File: src/rtl/bc_screen_seq_if.sv
// Button and digit-word bundle between the screen sequencer and its neighbours.
// The slave side is the sequencer: it takes the raw button and drives the
// eight digit words plus the screen index and accepted-press pulse.
interface bc_screen_seq_if;
  logic       confirma;
  logic [6:0] d1;
  logic [6:0] d2;
  logic [6:0] d3;
  logic [6:0] d4;
  logic [6:0] d5;
  logic [6:0] d6;
  logic [6:0] d7;
  logic [6:0] d8;
  logic [2:0] screen;
  logic       step;

  modport master (
    output confirma,
    input  d1, d2, d3, d4, d5, d6, d7, d8,
    input  screen,
    input  step
  );

  modport slave (
    input  confirma,
    output d1, d2, d3, d4, d5, d6, d7, d8,
    output screen,
    output step
  );
endinterface

File: src/rtl/bc_screen_seq.sv
// Screen sequencer for the 8-digit display driver.
// Synchronizes and debounces the confirm button, turns each clean press into
// a one-cycle step, and walks a fixed 5-screen message ROM. The last screen
// blinks by gating the enable bit of every digit.
//
// screen | meaning
// -------+------------------------------------------
//   0    | first message (also the reset screen)
//   1    | second message
//   2    | third message
//   3    | fourth message
//   4    | final message, blinking
module bc_screen_seq #(
  parameter int unsigned DEBOUNCE_CYCLES = 1_000_000,
  parameter int unsigned BLINK_CYCLES    = 25_000_000,
  parameter int unsigned NUM_SCREENS     = 5
) (
  input logic          clock,
  input logic          reset,
  bc_screen_seq_if.slave bus
);

  localparam int DB_W = (DEBOUNCE_CYCLES > 1) ? $clog2(DEBOUNCE_CYCLES) : 1;
  localparam int BL_W = (BLINK_CYCLES > 1) ? $clog2(BLINK_CYCLES) : 1;

  localparam logic [DB_W-1:0] DB_TC = DB_W'(DEBOUNCE_CYCLES - 1);
  localparam logic [BL_W-1:0] BL_TC = BL_W'(BLINK_CYCLES - 1);

  localparam logic [2:0] SCR0 = 3'd0;
  localparam logic [2:0] SCR1 = 3'd1;
  localparam logic [2:0] SCR2 = 3'd2;
  localparam logic [2:0] SCR3 = 3'd3;
  localparam logic [2:0] SCR4 = 3'd4;
  localparam logic [2:0] LAST_SCREEN = 3'(NUM_SCREENS - 1);

  // Element [7] is d8 (leftmost), element [0] is d1.
  function automatic logic [7:0][4:0] rom_codes(input logic [2:0] scr);
    logic [7:0][4:0] codes;
    case (scr)
      SCR1:    codes = {5'h05, 5'h02, 5'h10, 5'h06, 5'h07, 5'h08, 5'h09, 5'h0A};
      SCR2:    codes = {5'h05, 5'h01, 5'h10, 5'h0F, 5'h09, 5'h07, 5'h06, 5'h06};
      SCR3:    codes = {5'h05, 5'h02, 5'h10, 5'h0F, 5'h09, 5'h07, 5'h06, 5'h06};
      SCR4:    codes = {5'h0B, 5'h09, 5'h0D, 5'h0D, 5'h06, 5'h07, 5'h0E, 5'h07};
      default: codes = {5'h05, 5'h01, 5'h10, 5'h06, 5'h07, 5'h08, 5'h09, 5'h0A};
    endcase
    return codes;
  endfunction

  // Digit word is {en, code, dp}; dp=1 keeps the decimal point dark.
  function automatic logic [7:0][6:0] digit_words(input logic [2:0] scr, input logic off);
    logic [7:0][4:0] codes;
    logic [7:0][6:0] words;
    codes = rom_codes(scr);
    for (int i = 0; i < 8; i++) begin
      words[i] = {~off, codes[i], 1'b1};
    end
    return words;
  endfunction

  localparam logic [7:0][6:0] RST_DIGITS = digit_words(SCR0, 1'b0);

  logic            sync1_q, sync1_d;
  logic            sync2_q, sync2_d;
  logic            db_q, db_d;
  logic [DB_W-1:0] db_cnt_q, db_cnt_d;
  logic            step_q, step_d;
  logic [2:0]      screen_q, screen_d;
  logic [BL_W-1:0] blink_cnt_q, blink_cnt_d;
  logic            blink_off_q, blink_off_d;
  logic [7:0][6:0] digits_q, digits_d;

  // Two-flop synchronizer; only the second stage feeds the debouncer.
  always_comb begin
    sync1_d = bus.confirma;
    sync2_d = sync1_q;
  end

  // Debounce: count consecutive disagreeing samples, adopt the new level at
  // terminal count; any agreeing sample throws the partial count away.
  always_comb begin
    db_d     = db_q;
    db_cnt_d = '0;
    if (sync2_q != db_q) begin
      if (db_cnt_q == DB_TC) begin
        db_d = sync2_q;
      end else begin
        db_cnt_d = db_cnt_q + 1'b1;
      end
    end
    step_d = db_d & ~db_q;
  end

  // Advance the screen one cycle after each accepted press, wrapping at the end.
  always_comb begin
    screen_d = screen_q;
    if (step_q) begin
      screen_d = (screen_q == LAST_SCREEN) ? SCR0 : screen_q + 3'd1;
    end
  end

  // Blink timer runs only while parked on the final screen; any screen change
  // restarts it lit.
  always_comb begin
    blink_cnt_d = '0;
    blink_off_d = 1'b0;
    if ((screen_d == screen_q) && (screen_q == SCR4)) begin
      if (blink_cnt_q == BL_TC) begin
        blink_off_d = ~blink_off_q;
      end else begin
        blink_cnt_d = blink_cnt_q + 1'b1;
        blink_off_d = blink_off_q;
      end
    end
  end

  // Digit words follow the next screen so they change on the same edge.
  always_comb begin
    digits_d = digit_words(screen_d, blink_off_d);
  end

  // State registers.
  always_ff @(posedge clock or negedge reset) begin
    if (!reset) begin
      sync1_q     <= 1'b0;
      sync2_q     <= 1'b0;
      db_q        <= 1'b0;
      db_cnt_q    <= '0;
      step_q      <= 1'b0;
      screen_q    <= SCR0;
      blink_cnt_q <= '0;
      blink_off_q <= 1'b0;
      digits_q    <= RST_DIGITS;
    end else begin
      sync1_q     <= sync1_d;
      sync2_q     <= sync2_d;
      db_q        <= db_d;
      db_cnt_q    <= db_cnt_d;
      step_q      <= step_d;
      screen_q    <= screen_d;
      blink_cnt_q <= blink_cnt_d;
      blink_off_q <= blink_off_d;
      digits_q    <= digits_d;
    end
  end

  assign bus.d1     = digits_q[0];
  assign bus.d2     = digits_q[1];
  assign bus.d3     = digits_q[2];
  assign bus.d4     = digits_q[3];
  assign bus.d5     = digits_q[4];
  assign bus.d6     = digits_q[5];
  assign bus.d7     = digits_q[6];
  assign bus.d8     = digits_q[7];
  assign bus.screen = screen_q;
  assign bus.step   = step_q;

endmodule

File: src/flat_wrapper.sv
// flat-port wrapper written by rule: the top's interface ports become plain ports
module bc_screen_seq_flat 
#(
  parameter int unsigned DEBOUNCE_CYCLES = 1_000_000,
  parameter int unsigned BLINK_CYCLES    = 25_000_000,
  parameter int unsigned NUM_SCREENS     = 5
)
  (clock, reset, bus_confirma, bus_d1, bus_d2, bus_d3, bus_d4, bus_d5, bus_d6, bus_d7, bus_d8, bus_screen, bus_step);
  bc_screen_seq_if bus_i ();
  input logic clock;
  input logic reset;
  input wire logic [$bits(bus_i.confirma)-1:0] bus_confirma;
  output wire logic [$bits(bus_i.d1)-1:0] bus_d1;
  output wire logic [$bits(bus_i.d2)-1:0] bus_d2;
  output wire logic [$bits(bus_i.d3)-1:0] bus_d3;
  output wire logic [$bits(bus_i.d4)-1:0] bus_d4;
  output wire logic [$bits(bus_i.d5)-1:0] bus_d5;
  output wire logic [$bits(bus_i.d6)-1:0] bus_d6;
  output wire logic [$bits(bus_i.d7)-1:0] bus_d7;
  output wire logic [$bits(bus_i.d8)-1:0] bus_d8;
  output wire logic [$bits(bus_i.screen)-1:0] bus_screen;
  output wire logic [$bits(bus_i.step)-1:0] bus_step;
  assign bus_i.confirma = bus_confirma;
  assign bus_d1 = bus_i.d1;
  assign bus_d2 = bus_i.d2;
  assign bus_d3 = bus_i.d3;
  assign bus_d4 = bus_i.d4;
  assign bus_d5 = bus_i.d5;
  assign bus_d6 = bus_i.d6;
  assign bus_d7 = bus_i.d7;
  assign bus_d8 = bus_i.d8;
  assign bus_screen = bus_i.screen;
  assign bus_step = bus_i.step;
  bc_screen_seq #(.DEBOUNCE_CYCLES(DEBOUNCE_CYCLES), .BLINK_CYCLES(BLINK_CYCLES), .NUM_SCREENS(NUM_SCREENS)) u_core (.clock(clock), .reset(reset), .bus(bus_i));
endmodule
File: config.mk
export PLATFORM = ihp-sg13g2
export DESIGN_NAME = bc_screen_seq_flat
export DESIGN_NICKNAME = d
export VERILOG_FILES = /design/src/rtl/bc_screen_seq_if.sv /design/src/rtl/bc_screen_seq.sv /design/src/flat_wrapper.sv
export SDC_FILE = /design/constraint.sdc
export NUM_CORES = 1
export LEC_CHECK = 0
export BUFFER_PORTS_ARGS = -buffer_cell sg13g2_buf_2
export CAP_MARGIN = 30
export CORE_MARGIN = 24
export CORE_UTILIZATION = 50
export DETAILED_ROUTE_END_ITERATION = 6
export PLACE_DENSITY = 0.78
export SLEW_MARGIN = 10
export SYNTH_ARGS = -nofsm -noshare
export SYNTH_HDL_FRONTEND = slang
export SYNTH_SLANG_ARGS = --single-unit
File: constraint.sdc
create_clock -name clock -period 1.2 [get_ports clock]
set_input_delay 0.06 -clock clock [delete_from_list [all_inputs] [get_ports clock]]
set_output_delay 0.06 -clock clock [all_outputs]
set_load 0.01 [all_outputs]
==> results of run 1 <==
## placed cells by master (no fill, tap or decap), drive strengths merged
cell and n:
dfrbpq 62, nor2 48, dlygate4sd3 2, or4 2
nand3 16, or2 7, nand2 18, nor4 7
nor2b 2, nand2b 6, inv 14, tielo 9
mux2 1, a21oi 3, xor2 27, a22oi 1
nor3 2, buf 108, and4 5, xnor2 17
and2 3, nand4 12, or3 2, o21ai 4
tiehi 11, and3 1
## state kept, by name (all words and copies together), names as in the netlist
register,count
u_core.sync1_q,1
u_core.bus.d7,3
u_core.bus.d8,2
u_core.bus.d1,2
u_core.bus.screen,3
u_core.sync2_q,1
u_core.db_q,1
u_core.bus.step,1
u_core.blink_off_q,1
u_core.blink_cnt_q,25
u_core.bus.d4,1
u_core.bus.d2,1
u_core.db_cnt_q,20
## cells by family (layout without fill, tap and decap cells)
kind of cell / count (synthesis) / in the layout / share of synthesized area, %
flops: 62 / 62 / 56.0
buf+inv: 65 / 124 / 8.43
simple gates: 131 / 131 / 21.8
compound gates: 8 / 8 / 1.37
mux: 1 / 1 / 0.334
other cells: 2 / 20 / 0.268
xor+xnor: 44 / 44 / 11.8
## worst reg2reg max path: cells and delay by family, from the launching register on
| kind | cells | stage delay [ps] |
|---|---|---|
| xor+xnor | 1 | 140 |
| buf+inv | 2 | 270 |
| flops | 1 | 190 |
| simple gates | 4 | 450 |
## cell type report
class / count / area, um2
tie: 20 / 145
timing repair buffer: 93 / 864
clock inverter: 2 / 10.9
inverter: 12 / 65.3
multi-input combinational: 184 / 1960
sequential: 62 / 3040
fill: 494 / 3760
clock buffer: 17 / 392
## per-stage QoR
step | utilization, % | hold slack [ps] | worst slack [ps] | setup TNS [ps]
after floorplan | - | 92.2 | 18.6 | 0
after global placement | 57.7 | 153 | -7.53 | -7.53
after detailed placement | 57.7 | 153 | -91.2 | -604
after CTS | 62.1 | 188 | 7.80 | 0
after global routing | 63.3 | 178 | -51.5 | -105
final | 63.3 | 192 | 38.5 | 0
## per-layer routing
layer   wire length [um]  up-vias
Metal3              3800       41
Metal5                 0        -
Metal1                 -     1166
Metal4               188        0
Metal2              5070      948
## power by group
group / total (mW) / internal (mW) / switching (mW)
Combinational: 0.0789 / 0.0210 / 0.0579
Clock: 1.56 / 1.01 / 0.553
Sequential: 2.81 / 2.80 / 0.00347
Total: 4.45 / 3.83 / 0.615
## worst paths after layout
| path | from | end | slack, ps | depth (start not counted) |
|---|---|---|---|---|
| worst max-delay path | u_core.blink_cnt_q[0] | u_core.blink_cnt_q[17] | 40 | 7 |
| worst min-delay path | u_core.sync1_q | u_core.sync2_q | 190 | 0 |
| worst max register to register | u_core.blink_cnt_q[0] | u_core.blink_cnt_q[17] | 40 | 7 |
| worst min register to register | u_core.sync1_q | u_core.sync2_q | 190 | 0 |
| max in group asynchronous | reset | u_core.bus.screen[0] | 420 | 4 |
| min in group asynchronous | reset | u_core.db_cnt_q[8] | 330 | 2 |
## what timing repair did
action	CTS	global route
pin swaps	2	14
hold buffers	2	0
setup buffers	1	7
gates resized for setup	2	14
endpoints found under the setup margin	9	28
gates cloned	0	0
hold endpoints to repair	5	0
==> impl_metrics.json, run 1 <==
{
  "insertion_delay_ps": 330,
  "crit_fanout": 4,
  "hold_viol": 0,
  "finalInstanceArea_mm2": 0.00648,
  "cp.arrival_ps": 1370,
  "postRouteAntennaNets": 0,
  "yosys.area.top_type": "dfrbpq_1",
  "ys.warnings.count": 1,
  "tap_cells": 0,
  "synth_cell_types": 27,
  "port_buffers": 42,
  "maxCapViolations": 0,
  "syn-cell-area_mm2": 0.00543,
  "synth_ff_type": "dfrbpq_1",
  "slew_violations": 0,
  "dp_hpwl_um": 6910,
  "clock-sinks": 62,
  "grt_pass1_wl_um": 14300,
  "io_pins": 63,
  "final_cells": 390,
  "slew_headroom_pct": 91.3,
  "drt_wl_total_um": 9060,
  "nNetsFinal": 393,
  "rsz0062_at_grt": "true",
  "path_clk_slew_ps": 30,
  "yosysSeqAreaShare_pct": 56.0,
  "drive_above_1_share_pct": 22.1,
  "crit_chain": "nand4_1, buf_4, nor4_2, buf_2, nand4_1, xor2_1, nor2_1",
  "p_total_mw": 4.45,
  "max-clock-path-buffers": 2,
  "power_leakage_nw": 276,
  "synth_top_cells_by_count": "dfrbpq_1 (62), buf_1 (52), nor2_1 (48), xor2_1 (27), nand2_1 (18)",
  "min_path_type": "register to register",
  "grt_overflow": 0,
  "drv_fanout": 1,
  "ys_ff_latch": 62,
  "required_ps": 1410,
  "fin_crit_ps": 1160,
  "viasPerCell": 5.53,
  "core_area_mm2": 0.0102,
  "cp_top_family": "simple AND/OR/NAND/NOR gates",
  "die_h_um": 152,
  "synth_area_leaders": "dfrbpq_1 (56%), xor2_1 (7.2%), buf_1 (7.0%), nor2_1 (6.4%), xnor2_1 (4.5%)",
  "synth_top_cell_area_share_pct": 56.0,
  "vias": 2155,
  "cpPeakStageDelay_ps": 190,
  "drc": 0,
  "dieWidth_um": 152,
  "start_util_pct": 53.0,
  "placed_cell_area_mm2": 0.00590,
  "worstSetupPathType": "register to register",
  "area_growth_pct": 19.4,
  "h-tree-depth": 4,
  "status": "finished with violations",
  "place_congestion": 0.588,
  "drt_first_pass_iters": 4,
  "die_area_mm2": 0.0232,
  "cp_common_cell": "nand4_1",
  "grt_use_total_pct": 5.53,
  "syn_avg_cell_area_um2": 17.3,
  "finalSetupViolCount": 0,
  "grtUsagemetal4_pct": 0,
  "end_kind": "register",
  "power_density_mw_per_mm2": 687,
  "grt_max_degree": 17,
  "root_buffer": "buf_4",
  "violations": "fanout limit",
  "fmax_mhz": 861,
  "tritoncts": "done",
  "tightest_slew_ps": 218,
  "yosysMostFrequentCell": "dfrbpq_1",
  "dr.first_iter.drc_count": 110,
  "grt_pass1_vias": 2195,
  "top_usage_layer": "Metal2",
  "metal2_usage_pct": 14.5,
  "cts_made_buffers": 17,
  "fin_skew_ps": 3.26,
  "syn_inst": 313,
  "wire_per_inst_um": 23.2,
  "placedCellCount": 361,
  "startpoint_type": "register",
  "fin_crit_sh_pct": 96.8,
  "slowest_stage": "dfrbpq_2",
  "fp-row-count": 26,
  "diodes": 0,
  "use_metal3_pct": 8.34,
  "path_buf_inv": 2,
  "grt_antenna_before_repair": 0,
  "ir_worst_vdd_mv": 10.8
}
Power figures use the tool's default switching activity.
==> run 2: changes to the inputs <==
PLACE_DENSITY = default   (was 0.78)
PLACE_DENSITY_LB_ADDON = 0.08   (was default)
==> impl_metrics.json, run 2 (same netlist as run 1, synthesis figures left out) <==
{
  "cts_made_buffers": 17,
  "slew_headroom_pct": 90.4,
  "tightest_slew_ps": 241,
  "drv_fanout": 1,
  "grt_overflow": 0,
  "largest_reg_flops": 25,
  "port_buffers": 42,
  "viasPerCell": 5.26,
  "worstSetupPathType": "register to register",
  "grt_pass1_wl_um": 13500,
  "drt_wl_total_um": 8330,
  "fin_crit_sh_pct": 96.8,
  "placedCellCount": 363,
  "rsz0062_at_grt": "true",
  "violations": "fanout limit",
  "finalInstanceArea_mm2": 0.00647,
  "io_pins": 63,
  "top_usage_layer": "Metal2",
  "p_total_mw": 4.44,
  "end_kind": "register",
  "power_density_mw_per_mm2": 686,
  "cp_top_family": "simple AND/OR/NAND/NOR gates",
  "dr.first_iter.drc_count": 75,
  "min_path_type": "primary input to register",
  "die_area_mm2": 0.0232,
  "cpPeakStageDelay_ps": 190,
  "tap_cells": 0,
  "diodes": 0,
  "required_ps": 1410,
  "nNetsFinal": 396,
  "fin_crit_ps": 1160,
  "maxCapViolations": 0,
  "drive_above_1_share_pct": 20.1,
  "vias": 2067,
  "place_congestion": 0.574,
  "metal2_usage_pct": 11.0,
  "max-clock-path-buffers": 2,
  "crit_chain": "nand4_1, buf_2, nor4_2, buf_2, buf_2, nand2_2, xor2_1, nor2_1",
  "path_clk_slew_ps": 30,
  "mostFrequentLayoutCells": "dfrbpq_1 (62), nor2_1 (48), buf_2 (48)",
  "final_cells": 393,
  "dr_wl_metal4_um": 61,
  "h-tree-depth": 4,
  "path_buf_inv": 3,
  "core_area_mm2": 0.0102,
  "insertion_delay_ps": 330,
  "largest-register": "u_core.blink_cnt_q",
  "area_growth_pct": 19.3,
  "postRouteAntennaNets": 0,
  "grt_use_total_pct": 5.17,
  "use_metal3_pct": 9.77,
  "fp-row-count": 26,
  "power_leakage_nw": 266,
  "wire_per_inst_um": 21.2,
  "ir_worst_vdd_mv": 14.6,
  "dp_hpwl_um": 6510,
  "fmax_mhz": 861,
  "drt_first_pass_iters": 4,
  "wl_metal3_um": 4390,
  "die_h_um": 152,
  "status": "finished with violations",
  "grt_antenna_before_repair": 0,
  "startpoint_type": "register",
  "tritoncts": "done",
  "hold_viol": 0,
  "drc": 0,
  "post-route-util_pct": 63.2,
  "cp_common_cell": "buf_2",
  "start_util_pct": 53.0,
  "top_regs": "u_core.blink_cnt_q: 25 flops, u_core.db_cnt_q: 20 flops",
  "slowest_stage": "nor4_2",
  "root_buffer": "buf_4",
  "clock-sinks": 62,
  "dieWidth_um": 152,
  "final_common_cell": "dfrbpq_1",
  "grtUsagemetal4_pct": 0,
  "slew_violations": 0,
  "grt_pass1_vias": 2240,
  "routedLengthmetal2_um": 3880,
  "crit_fanout": 5,
  "fin_skew_ps": 4.47,
  "grt_max_degree": 17,
  "placed_cell_area_mm2": 0.00591,
  "cp.arrival_ps": 1370,
  "finalSetupViolCount": 0
}
## run 2: cell types whose count changed in the layout (fill, tap and decap cells not counted), moves of 2 or more
cell,delta
buf_1,+5
buf_2,-2
dfrbpq_1,+2
dfrbpq_2,-2
nor2_1,+2
nor2_2,-2
## run 2: area by class of cell
| type | instances | area [um2] |
|---|---|---|
| Fill cell | 536 | 3770 |
| Clock buffer | 17 | 392 |
| Inverter | 12 | 65.3 |
| Tie cell | 20 | 145 |
| Clock inverter | 2 | 10.9 |
| Multi-Input combinational cell | 184 | 1940 |
| Timing Repair Buffer | 96 | 882 |
| Sequential cell | 62 | 3040 |
## run 2: path summary, 6_finish.rpt
path / slack (ps) / end / start / cells after the start
min in group asynchronous: 360 / u_core.db_cnt_q[19] / reset / 2
max in group asynchronous: 450 / u_core.blink_cnt_q[16] / reset / 4
setup reg to reg: 40 / u_core.db_cnt_q[12] / u_core.db_cnt_q[7] / 8
hold reg to reg: 200 / u_core.sync2_q / u_core.sync1_q / 0
setup / recovery: 40 / u_core.db_cnt_q[12] / u_core.db_cnt_q[7] / 8
hold / removal: 190 / u_core.sync1_q / bus_confirma / 2
## run 2: routing by layer
metal   vias to the layer above  share of wire [%]
Metal3                       13                 53
Metal5                        -                  0
Metal4                        0               0.73
Metal2                      889                 47
Metal1                     1165                  -
## run 2: report_power, final
group          internal (mW)  switching, mW  total (mW)
sequential              2.80        0.00616        2.81
combinational         0.0243         0.0562      0.0806
clock                   1.01          0.538        1.54
total                   3.84          0.600        4.44
## run 2: stage by stage
stage	worst slack [ps]	setup TNS, ps	hold slack, ps
3_5_place_dp	-23.4	-43.1	152
6_report	38.8	0	191
4_1_cts	15.1	0	182
2_1_floorplan	18.6	0	92.2
3_3_place_gp	-14.9	-64.7	152
5_1_grt	-53.6	-283	162
## run 2: repair_timing
item,4_1_cts,5_1_grt
hold buffers,2,0
pin swaps,1,13
resized for setup,1,8
hold endpoints to repair,5,0
endpoints found under the setup margin,7,19
setup buffers,2,7
==> run 3: changes to the inputs <==
RECOVER_POWER = 50   (was default)
==> impl_metrics.json, run 3 (same netlist as run 1, synthesis figures left out) <==
{
  "die_area_mm2": 0.0232,
  "postRouteAntennaNets": 0,
  "diodes": 0,
  "grt_antenna_before_repair": 0,
  "crit_fanout": 5,
  "mostFrequentLayoutCells": "dfrbpq_1 (62), buf_1 (56), nor2_1 (48)",
  "place_congestion": 0.574,
  "holdPathStages": 2,
  "power_density_mw_per_mm2": 690,
  "fp-row-count": 26,
  "drt_first_pass_iters": 4,
  "maxCapViolations": 0,
  "fmax_mhz": 860,
  "worst-r2r-setup-slack_ps": 40,
  "port_buffers": 42,
  "path_buf_inv": 3,
  "grt_use_total_pct": 5.17,
  "path_depth": 8,
  "tns_ps": 0,
  "worstSetupPathType": "register to register",
  "finalSetupViolCount": 0,
  "p_switching_mw": 0.598,
  "ir_worst_vdd_mv": 14.5,
  "drive_above_1_share_pct": 16.0,
  "tap_cells": 0,
  "root_buffer": "buf_4",
  "path_clk_slew_ps": 30,
  "p_total_mw": 4.43,
  "r2r_start": "u_core.db_cnt_q[7]",
  "finalInstanceArea_mm2": 0.00642,
  "cp.arrival_ps": 1370,
  "pwr-share-clk_pct": 34.8,
  "crit_path_end": "u_core.db_cnt_q[12]",
  "largest-register": "u_core.blink_cnt_q",
  "viasPerCell": 5.22,
  "post-route-util_pct": 62.7,
  "die_h_um": 152,
  "dr.first_iter.drc_count": 78,
  "cts_made_buffers": 17,
  "tightest_slew_ps": 241,
  "required_ps": 1410,
  "fin_crit_ps": 1160,
  "worstReg2RegEnd": "u_core.db_cnt_q[12]",
  "slew_violations": 0,
  "grt_pass1_vias": 2240,
  "slowest_stage": "nor4_2",
  "cpPeakStageDelay_ps": 190,
  "hold-worst-slack_ps": 191,
  "fin_crit_sh_pct": 96.9,
  "fin_skew_ps": 3.85,
  "slew_headroom_pct": 90.4,
  "cp_top_family": "simple AND/OR/NAND/NOR gates",
  "start_util_pct": 53.0,
  "drt_wl_total_um": 8310,
  "r2r_cells": 8,
  "end_kind": "register",
  "status": "finished with violations",
  "final_common_cell": "dfrbpq_1",
  "seqPwrFrac_pct": 63.5,
  "area_growth_pct": 18.4,
  "dieWidth_um": 152,
  "violations": "fanout limit",
  "comb_power_share_pct": 1.7,
  "h-tree-depth": 4,
  "io_pins": 63,
  "tritoncts": "done",
  "internal_power_mw": 3.83,
  "vias": 2052,
  "placed_cell_area_mm2": 0.00591,
  "insertion_delay_ps": 330,
  "min_path_type": "primary input to register",
  "wire_per_inst_um": 21.1,
  "cp_common_cell": "buf_2",
  "grt_overflow": 0,
  "grt_max_degree": 17,
  "largest_reg_flops": 25,
  "startpoint": "u_core.db_cnt_q[7]",
  "drv_fanout": 1,
  "nNetsFinal": 396,
  "power_leakage_nw": 267,
  "max-clock-path-buffers": 2,
  "clock-sinks": 62,
  "crit_chain": "nand4_1, buf_2, nor4_2, buf_2, buf_2, nand2_2, xor2_1, nor2_1",
  "switching_share_pct": 13.5,
  "rsz0062_at_grt": "true",
  "hold_viol": 0,
  "top_regs": "u_core.blink_cnt_q: 25 flops, u_core.db_cnt_q: 20 flops",
  "dp_hpwl_um": 6510,
  "core_area_mm2": 0.0102,
  "grt_pass1_wl_um": 13500,
  "startpoint_type": "register",
  "drc": 0
}
run 3: cell count changes in the layout (fill, tap and decap cells not counted):
cell	change
buf_1	+16
buf_2	-14
buf_4	-1
buf_8	-1
run 3: metal layers:
metal	global-route usage (%)	up-vias	wire, um
Metal5	0	-	0
Metal4	0	0	61
Metal3	9.77	10	4370
Metal2	11.0	879	3880
Metal1	-	1163	-
run 3: cell type report:
cell class	count	area, um2
Clock buffer	17	392
Timing Repair Buffer	96	833
Multi-Input combinational cell	184	1940
Tie cell	20	145
Clock inverter	2	10.9
Fill cell	544	3820
Inverter	12	65.3
Sequential cell	62	3040
run 3: power groups by stage:
stage | clock network, mW | logic (mW) | registers (mW)
floorplan | 0 | 0.0372 | 2.84
global placement | 0 | 0.0735 | 2.84
detailed placement | 0 | 0.0736 | 2.84
CTS | 1.57 | 0.0783 | 2.81
global route | 1.67 | 0.0875 | 2.81
finish | 1.54 | 0.0749 | 2.81
run 3: worst reg2reg max path: cells and delay by family (launching register included):
kind	cells	stage delay, ps
xor gates and xnor gates	1	100
buffers and inverters	3	340
and+or+nand+nor	4	420
DFF	1	180
run 3: worst min-delay path by stage:
| stage | start | to | slack [ps] |
|---|---|---|---|
| 3_3_place_gp | bus_confirma | u_core.sync1_q | 150 |
| 2_1_floorplan | bus_confirma | u_core.sync1_q | 90 |
| 5_1_grt | bus_confirma | u_core.sync1_q | 160 |
| 3_5_place_dp | bus_confirma | u_core.sync1_q | 150 |
| 4_1_cts | bus_confirma | u_core.sync1_q | 180 |
| 6_report | bus_confirma | u_core.sync1_q | 190 |
run 3: metrics by stage:
step                      cells  setup WS, ps
final                       393          37.3
after floorplan             331          18.6
after global placement      363         -14.9
after global routing        393         -53.6
after CTS                   386          15.1
after detailed placement    363         -23.4
run 3: timing repair:
item | in CTS | in global routing
gates resized for setup | 1 | 8
setup endpoints to repair | 7 | 19
pin swaps | 1 | 13
hold endpoints to repair | 5 | 0
hold buffers | 2 | 0
setup buffers | 2 | 7
